**src/rtl/fetch_unit_if.sv**
```systemverilog
// Fetch-stage bundle: host start/done handshake, instruction memory port, decode side.
// Latency: none (wires only); memory data arrives one cycle after its address.
// Backpressure: none; decode consumes one instruction per valid cycle.
interface fetch_unit_if #(
  parameter int PCW  = 10,
  parameter int IW   = 9,
  parameter int CNTW = 16
);
  logic            Req;
  logic            Ack;
  logic [PCW-1:0]  imem_addr;
  logic [IW-1:0]   imem_data;
  logic [IW-1:0]   instr;
  logic            instr_valid;
  logic [PCW-1:0]  instr_pc;
  logic            BranchTaken;
  logic [PCW-1:0]  br_target;
  logic            Halt;
  logic [CNTW-1:0] cyc_count;
  logic [CNTW-1:0] ret_count;

  // Fetch unit side.
  modport master (
    input  Req, imem_data, BranchTaken, br_target, Halt,
    output Ack, imem_addr, instr, instr_valid, instr_pc, cyc_count, ret_count
  );

  // Host / memory / decode side.
  modport slave (
    output Req, imem_data, BranchTaken, br_target, Halt,
    input  Ack, imem_addr, instr, instr_valid, instr_pc, cyc_count, ret_count
  );
endinterface

```
**src/rtl/fetch_unit.sv**
```systemverilog
// Instruction fetch: owns the PC, drives imem address, hands instructions to decode.
// Latency: 1 cycle address-to-valid; a taken branch costs exactly one bubble.
// Backpressure: none; redirect/halt from decode act only on valid instructions.
module fetch_unit #(
  parameter int PCW  = 10,
  parameter int IW   = 9,
  parameter int CNTW = 16
) (
  input logic          Clk,
  input logic          Reset,
  fetch_unit_if.master bus
);

  typedef enum logic [1:0] {
    IDLE = 2'd0,
    RUN  = 2'd1,
    DONE = 2'd2
  } state_t;

  state_t          state;
  logic [PCW-1:0]  fetch_pc;
  logic [PCW-1:0]  pc_q;
  logic            valid_q;
  logic            ack_q;
  logic [CNTW-1:0] cyc_q;
  logic [CNTW-1:0] ret_q;

  // Memory registers its own data, so the instruction is a straight pass-through.
  assign bus.instr       = bus.imem_data;
  assign bus.instr_valid = valid_q;
  assign bus.instr_pc    = pc_q;
  assign bus.imem_addr   = fetch_pc;
  assign bus.Ack         = ack_q;
  assign bus.cyc_count   = cyc_q;
  assign bus.ret_count   = ret_q;

  // Control FSM with PC, valid, done flag and counters as registered outputs.
  always_ff @(posedge Clk or negedge Reset) begin
    if (!Reset) begin
      state    <= IDLE;
      fetch_pc <= '0;
      pc_q     <= '0;
      valid_q  <= 1'b0;
      ack_q    <= 1'b0;
      cyc_q    <= '0;
      ret_q    <= '0;
    end else begin
      case (state)
        IDLE: begin
          valid_q <= 1'b0;
          ack_q   <= 1'b0;
          if (bus.Req) begin
            state    <= RUN;
            fetch_pc <= '0;
            cyc_q    <= '0;
            ret_q    <= '0;
          end
        end

        RUN: begin
          if (cyc_q != '1) cyc_q <= cyc_q + 1'b1;
          // Default: stream sequentially; the word read now becomes valid next cycle.
          valid_q  <= 1'b1;
          pc_q     <= fetch_pc;
          fetch_pc <= fetch_pc + 1'b1;
          // Redirect and halt only mean something for a live instruction.
          if (valid_q) begin
            if (ret_q != '1) ret_q <= ret_q + 1'b1;
            if (bus.Halt) begin
              state    <= DONE;
              valid_q  <= 1'b0;
              ack_q    <= 1'b1;
              fetch_pc <= fetch_pc;
            end else if (bus.BranchTaken) begin
              // Drop the fall-through word being read this cycle.
              fetch_pc <= bus.br_target;
              valid_q  <= 1'b0;
            end
          end
        end

        DONE: begin
          valid_q <= 1'b0;
          ack_q   <= 1'b1;
          if (bus.Req) begin
            state    <= RUN;
            fetch_pc <= '0;
            cyc_q    <= '0;
            ret_q    <= '0;
            ack_q    <= 1'b0;
          end
        end

        default: begin
          state   <= IDLE;
          valid_q <= 1'b0;
          ack_q   <= 1'b0;
        end
      endcase
    end
  end

endmodule

```
**src/flat_wrapper.sv**
```systemverilog
// flat-port wrapper written by rule: the top's interface ports become plain ports
module fetch_unit_flat 
#(
  parameter int PCW  = 10,
  parameter int IW   = 9,
  parameter int CNTW = 16
)
  (Clk, Reset, bus_Req, bus_imem_data, bus_BranchTaken, bus_br_target, bus_Halt, bus_Ack, bus_imem_addr, bus_instr, bus_instr_valid, bus_instr_pc, bus_cyc_count, bus_ret_count);
  fetch_unit_if #(.PCW(PCW), .IW(IW), .CNTW(CNTW)) bus_i ();
  input logic Clk;
  input logic Reset;
  input wire logic [$bits(bus_i.Req)-1:0] bus_Req;
  input wire logic [$bits(bus_i.imem_data)-1:0] bus_imem_data;
  input wire logic [$bits(bus_i.BranchTaken)-1:0] bus_BranchTaken;
  input wire logic [$bits(bus_i.br_target)-1:0] bus_br_target;
  input wire logic [$bits(bus_i.Halt)-1:0] bus_Halt;
  output wire logic [$bits(bus_i.Ack)-1:0] bus_Ack;
  output wire logic [$bits(bus_i.imem_addr)-1:0] bus_imem_addr;
  output wire logic [$bits(bus_i.instr)-1:0] bus_instr;
  output wire logic [$bits(bus_i.instr_valid)-1:0] bus_instr_valid;
  output wire logic [$bits(bus_i.instr_pc)-1:0] bus_instr_pc;
  output wire logic [$bits(bus_i.cyc_count)-1:0] bus_cyc_count;
  output wire logic [$bits(bus_i.ret_count)-1:0] bus_ret_count;
  assign bus_i.Req = bus_Req;
  assign bus_i.imem_data = bus_imem_data;
  assign bus_i.BranchTaken = bus_BranchTaken;
  assign bus_i.br_target = bus_br_target;
  assign bus_i.Halt = bus_Halt;
  assign bus_Ack = bus_i.Ack;
  assign bus_imem_addr = bus_i.imem_addr;
  assign bus_instr = bus_i.instr;
  assign bus_instr_valid = bus_i.instr_valid;
  assign bus_instr_pc = bus_i.instr_pc;
  assign bus_cyc_count = bus_i.cyc_count;
  assign bus_ret_count = bus_i.ret_count;
  fetch_unit #(.PCW(PCW), .IW(IW), .CNTW(CNTW)) u_core (.Clk(Clk), .Reset(Reset), .bus(bus_i));
endmodule
```
**config.mk**
```make
export PLATFORM = asap7
export DESIGN_NAME = fetch_unit_flat
export DESIGN_NICKNAME = d
export VERILOG_FILES = /design/src/rtl/fetch_unit_if.sv /design/src/rtl/fetch_unit.sv /design/src/flat_wrapper.sv
export SDC_FILE = /design/constraint.sdc
export NUM_CORES = 1
export LEC_CHECK = 0
export ABC_AREA = 1
export ABC_CLOCK_PERIOD_IN_PS = 1064
export BUFFER_PORTS_ARGS = -buffer_cell BUFx2_ASAP7_75t_R
export CAP_MARGIN = 20
export CORE_MARGIN = 0.5
export CORE_UTILIZATION = 52
export CORNER = WC
export DETAILED_ROUTE_END_ITERATION = 8
export MAX_ROUTING_LAYER = M5
export PLACE_DENSITY = 0.77
export SLEW_MARGIN = 20
export SYNTH_ARGS = -nofsm -noshare
export SYNTH_HDL_FRONTEND = slang
export SYNTH_SLANG_ARGS = --single-unit
```
**constraint.sdc**
```tcl
# times in ps, capacitances in fF
create_clock -name Clk -period 1064 [get_ports Clk]
set_input_delay 53.2 -clock Clk [delete_from_list [all_inputs] [get_ports Clk]]
set_output_delay 53.2 -clock Clk [all_outputs]
set_load 1 [all_outputs]
```
==> run metrics, run 1 <==
status=completed; via count=between 4000 and 5000; Ports=87; fin. max-slew vios=0; Worst Slack Setup Final=347.9 ps; cell taking the most area after synthesis=DFFASRHQNx1; Lkg Pwr=between 0.6 and 0.7 uW; synthesized area=56.45 um^2; yosys warns=1; cts bufs inserted=5; Syn-to-layout area delta=18.65%; critical path, cell by cell=NOR2x2 -> AO21x1 -> BUFx2 -> AOI21x1 -> BUFx2 -> NAND2x1 -> NAND2x1; syn_area_per_cell=0.1286 um^2; Rel. slew slack=28.81%; largest net degree at the start of global routing=33; die area=roughly 130 um^2; DP Worst Slack=about 360 ps; CP Capture Type=flop; clk_skew=approximately 14 ps; Post-CTS Setup Repair Bufs=0; Wirelength per Cell=1.599 um; TNS Setup=0 ps; share of cells above drive strength 1=28.50%; port bufs=68; synth top area cells=DFFASRHQNx1 (38%), NOR2x1 (10%), NAND2x1 (8.1%), OAI21x1 (6.2%), NAND2x2 (5.9%); min Tclk post-route=between 700 and 800 ps; DR iter-0 viols=40; sequential area share after synthesis=between 30% and 40%; Max rail drop VDD=between 1 and 1.5 mV; H-Tree Depth=2; Die W=approximately 11 um; startpoint types=flop; Nets=595; DRT Pass-1 Iters=3; vias in the first global route=~3800; RSZ-0062 raised after global routing=no; FF+latch count, synth=between 50 and 60; Die Y=11.42 um; RePlAce Congestion=0.5951; Worst-path clk slew=between 90 and 100 ps; worst path required time=around 1100 ps; Post-DRT Antenna Nets=0; n_diodes=0; Worst Path Buf+Inv=2; Residual DRC=0; critical path fanouts, max=32; worst min path class=in2reg; WS Path Type=reg2reg; Longest Clk Path Bufs=2; Core Box Area=106.4 um^2; Max Cap Viol=0; slowest stage delay, CP=~140 ps; Critical Path AT=a little under 800 ps; PD cells=3042 mW/mm^2; GRT Total Usage=~13%; Clock Latency Late Sink=~100 ps; root buffer cell=BUFx2; worst-margin pin slew=227.8 ps; Initial Util=between 50 and 60%; standard-cell rows=38; number of gates resized after cts=0; final setup vio count=0; grt total ovfl=0; clk sinks=56; Final period util=about two thirds; post-detail-place hpwl=~790 um; slowest stage cell, crit path=DFFASRHQNx1; Crit path max-delay family=compound AO/OA/AOI/OAI gates; share of the synthesized area in the top cell type=between 30% and 40%; DR vias/cell=6.276; maximum clock rate=roughly 1.4 GHz; final wirelength=around 1000 um; design area=~67 um^2; TritonCTS clock tree=done; Distinct cells, synth=29; Post-Synthesis Cells=between 400 and 500; Final Hold Vio Count=0; global-route wire length before repair=approximately 1700 um; placed inst area=65.07 um^2
[kinds of logic (layout without fill, tap and decap cells)]
kind of cell    count (synthesis)  in the layout  synth area share (%)
xor+xnor                        9              9                 2.557
simple gates                  170            170                 29.93
buf+inv                        97            175                 9.323
compound gates                106            106                 20.51
flops                          56             56                 37.60
other cells                     1             56               0.07748
[power by group]
| group | switching [uW] | total (uW) | internal, uW |
|---|---|---|---|
| Clock | 17.5 | 23.1 | 5.64 |
| Combinational | 72.2 | 117 | 44.1 |
| Sequential | 11.9 | 63.8 | 51.8 |
| Total | 102 | 204 | 102 |
[synthesized netlist by cell type]
library cell / instances
DFFASRHQNx1: 56
NAND3x1: 2
INVx2: 7
OA21x2: 8
AND4x1: 1
AND2x2: 8
AO22x1: 4
OR3x1: 2
OAI21x1: 30
NAND2x2: 23
BUFx2: 15
BUFx12f: 1
TIEHIx1: 1
AO21x1: 35
XNOR2x2: 1
INVx3: 1
XOR2x2: 8
AND3x1: 6
OAI22x1: 9
AOI22x1: 1
NAND2x1: 52
NOR2x2: 9
BUFx4: 1
BUFx6f: 1
AOI21x1: 19
BUFx4f: 1
OR2x2: 1
INVx1: 70
NOR2x1: 66
[timing repair]
action,4_1_cts,5_1_grt
endpoints found under the hold margin,35,0
setup endpoints to repair,0,0
hold buffers,14,0
[sequential cells by signal, summed over array words and instances (netlist names)]
name / cells
u_core.state: 2
u_core.bus.instr_valid: 1
u_core.bus.imem_addr: 10
u_core.bus.Ack: 1
u_core.bus.instr_pc: 10
u_core.bus.ret_count: 16
u_core.bus.cyc_count: 16
[placed cells by master (no fill, tap or decap), types with 9 or more instances in the layout]
cell type / netlist / final
NAND2x2: 23 / 23
AOI21x1: 19 / 19
AO21x1: 35 / 35
NAND2x1: 52 / 52
OAI22x1: 9 / 9
NOR2x2: 9 / 9
DFFASRHQNx1: 56 / 56
TIEHIx1: 1 / 56
OAI21x1: 30 / 30
NOR2x1: 66 / 66
BUFx2: 15 / 89
INVx1: 70 / 70
[per-stage QoR]
| step | power [uW] | hold WS, ps | util [%] | std cells |
|---|---|---|---|---|
| after floorplan | 161.5 | 24.95 | - | 494 |
| after global placement | 177.1 | 76.43 | 60.68 | 622 |
| after detailed placement | 180.7 | 78.01 | 61.17 | 626 |
| after CTS | 204.7 | 12.70 | 62.97 | 648 |
| after global routing | 212.5 | 8.543 | 62.97 | 648 |
| final | 203.8 | 13.87 | 62.97 | 648 |
[tightest hold or removal path, stage by stage]
cell     delay [ps]
BUFx2            23
BUFx2            26
INVx1            10
AO21x1           27
OAI22x1          14
[final timing paths]
kind	end	cells past startpoint	startpoint	slack, ps
hold reg to reg	u_core.bus.cyc_count[11]	1	u_core.bus.cyc_count[11]	89
min in group asynchronous	u_core.bus.imem_addr[6]	3	Reset	25
max in group asynchronous	u_core.bus.imem_addr[9]	3	Reset	972
hold / removal	u_core.bus.imem_addr[4]	5	bus_br_target[4]	14
setup reg to reg	u_core.bus.ret_count[7]	7	u_core.state[0]	348
setup / recovery	u_core.bus.ret_count[7]	7	u_core.state[0]	348
[layout make-up]
| cell class | instances | area (um^2) |
|---|---|---|
| clock buffers | 5 | 0.3645 |
| tie cells | 56 | 2.449 |
| clock inverters | 3 | 0.5249 |
| repair buffers | 89 | 6.736 |
| well taps | 76 | 2.216 |
| flip-flops and latches | 56 | 21.23 |
| multi-input cells | 285 | 29.92 |
| inverters | 78 | 3.543 |
| fillers | 620 | 39.40 |
[per-layer routing]
layer	global-route usage, %	share of wire [%]	routed length, um
M7	-	0	0
M6	-	0	0
M5	2.458	3.0	31
M4	2.288	6.9	71
M3	20.12	52	537
M2	23.21	38	395
(Power assumes the default switching activity.)
==> run 2, diff against run 1 <==
--- a/config.mk
+++ b/config.mk
@@ -6,15 +6,15 @@
 export NUM_CORES = 1
 export LEC_CHECK = 0
 export ABC_AREA = 1
-export ABC_CLOCK_PERIOD_IN_PS = 1064
+export ABC_CLOCK_PERIOD_IN_PS = 610
 export BUFFER_PORTS_ARGS = -buffer_cell BUFx2_ASAP7_75t_R
 export CAP_MARGIN = 20
 export CORE_MARGIN = 0.5
-export CORE_UTILIZATION = 52
+export CORE_UTILIZATION = 51
 export CORNER = WC
 export DETAILED_ROUTE_END_ITERATION = 8
 export MAX_ROUTING_LAYER = M5
-export PLACE_DENSITY = 0.77
+export PLACE_DENSITY = 0.79
 export SLEW_MARGIN = 20
 export SYNTH_ARGS = -nofsm -noshare
 export SYNTH_HDL_FRONTEND = slang
==> constraint.sdc (replaced) <==
# times in ps, capacitances in fF
create_clock -name Clk -period 610 [get_ports Clk]
set_input_delay 30.5 -clock Clk [delete_from_list [all_inputs] [get_ports Clk]]
set_output_delay 30.5 -clock Clk [all_outputs]
set_load 1 [all_outputs]
==> run 2 against run 1 <==
Net effect: final cell count up 2.0%; global-route usage about the same; count of clock-buffer cells in the layout up 1; setup slack worse by 280 ps; critical path type unchanged; critical endpoint is now u_core.bus.imem_addr[9].
==> run metrics, run 2 (same netlist as run 1, synthesis figures left out) <==
power share of the sequential group=between 30% and 40%; share of cells above drive strength 1=a little under a third; final core occ=about 63%; DR vias/cell=a little over 6; slack of the worst reg-to-reg path=slightly above 70 ps; Core Box Area=107.5 um^2; Ports=just under 90; Wirelength per Cell=about 1.6 um; Final Hold Vio Count=0; Die Y=11.52 um; reg2reg path depth=9; Register Area=21.23 um^2; Filler cells=around 580; Lkg Pwr=0.7018 uW; critical path fanouts, max=13; startpoint types=flop; clk sinks=56; worst-margin pin slew=about 220 ps; status=completed; Post-CTS Setup Repair Bufs=0; PD cells=5343 mW/mm^2; via count=4053; WS Path Type=reg2reg; n_diodes=0; final setup vio count=0; cts bufs inserted=5; internal power=~180 uW; Nets=608; post-detail-place hpwl=between 700 and 800 um; clk_skew=roughly 11 ps; grt total ovfl=0; min Tclk post-route=between 500 and 600 ps; Rel. slew slack=about 32%; Syn-to-layout area delta=19.99%; most frequent cells in the layout=BUFx2 (104), INVx1 (70), NOR2x1 (66); port bufs=between 60 and 70; Design Power=362.0 uW; standard-cell rows=38; Max rail drop VDD=roughly 2.5 mV; die area=about 130 um^2; RSZ-0062 raised after global routing=no; final wirelength=1031 um; Residual DRC=0; RePlAce Congestion=0.5907; Die W=around 12 um; Clk network pwr share=roughly an eighth; Hold Path Depth=4; worst min-delay path startpoint=bus_Req; H-Tree Depth=2; fin. max-slew vios=0; worst min path class=in2reg; Worst Slack Setup Final=72.09 ps; DP Worst Slack=127.7 ps; most common cell after layout, fill and taps aside=BUFx2; Final period util=88.18%; number of gates resized after cts=0; CP Capture Type=flop; CTS Hold Bufs=23; RR Startpoint=u_core.state[0]; GRT Total Usage=approximately 13%; maximum clock rate=1.859 GHz; sw frac=49.09%; worst flop-to-flop path endpoint=u_core.bus.imem_addr[9]; Comb power frac=57.1%; net load switching power=177.7 uW; Max Cap Viol=0; Longest Clk Path Bufs=2; largest net degree at the start of global routing=32; TNS Setup=0 ps; worst hold endpoint=u_core.state[1]; Worst-path clk slew=between 80 and 90 ps; Initial Util=a little over half; root buffer cell=BUFx2; DR iter-0 viols=97; Clock Latency Late Sink=95 ps; global-route wire length before repair=about 1700 um; TritonCTS clock tree=done; multi-input logic area=about 30 um^2; worst path required time=between 600 and 700 ps; DRT Pass-1 Iters=2; Post-DRT Antenna Nets=0; Critical Path AT=about 610 ps; vias in the first global route=slightly below 4000
-- run 2: cell count changes in the layout (fill, tap and decap cells not counted) --
cell | before | now
INVx4 | 1 | 0
CKINVDCx5p33 | 1 | 0
INVx5 | 0 | 1
BUFx2 | 89 | 104
BUFx4f | 2 | 0
BUFx10 | 0 | 1
-- run 2: layout make-up --
class,instances,share of cell area [%]
Sequential cell,56,31.34
Timing Repair Buffer,102,11.21
Tie cell,56,3.616
Inverter,78,5.230
Multi-Input combinational cell,285,44.17
Tap cell,76,3.272
Clock buffer,6,0.8394
Clock inverter,2,0.3229
-- run 2: routing by layer --
metal	up-vias	wire length [um]	part of all wire, %	track usage (%)
M5	0	34	3.3	2.660
M6	0	0	0	-
M4	53	85	8.2	2.185
M1	1584	-	-	-
M2	2210	394	38	23.41
M3	206	517	50	19.64
M7	-	0	0	-
-- run 2: through the flow --
stage	area [um^2]	hold WS (ps)	cells
2_1_floorplan	58.86	2.252	494
3_3_place_gp	64.84	60.87	626
3_5_place_dp	65.13	61.02	628
4_1_cts	67.59	0.7059	659
5_1_grt	67.74	2.728	661
6_report	67.74	3.299	661
-- run 2: power groups by stage --
stage | logic (uW) | registers, uW | clock network [uW]
5_1_grt | 218 | 113 | 46.5
3_3_place_gp | 198 | 113 | 0
4_1_cts | 207 | 111 | 44.6
3_5_place_dp | 201 | 113 | 0
2_1_floorplan | 171 | 111 | 0
6_report | 207 | 111 | 43.7
-- run 2: worst max path at each step --
stage          depth (start not counted)       startpoint  slack (ps)                        to
4_1_cts                                9  u_core.state[0]          81   u_core.bus.imem_addr[9]
2_1_floorplan                          8  u_core.state[0]         181  u_core.bus.ret_count[11]
5_1_grt                                9  u_core.state[0]          47   u_core.bus.imem_addr[9]
3_3_place_gp                           7  u_core.state[1]         142   u_core.bus.imem_addr[6]
6_report                               9  u_core.state[0]          72   u_core.bus.imem_addr[9]
3_5_place_dp                           6  u_core.state[0]         128   u_core.bus.imem_addr[6]
-- run 2: critical path, stage by stage, from the launching register on --
cell and delay, ps:
DFFASRHQNx1 144, NOR2x2 59, INVx2 64, AOI21x1 63, INVx2 56, NOR2x2 28
AOI21x1 18, BUFx2 34, OAI21x1 17, BUFx2 29
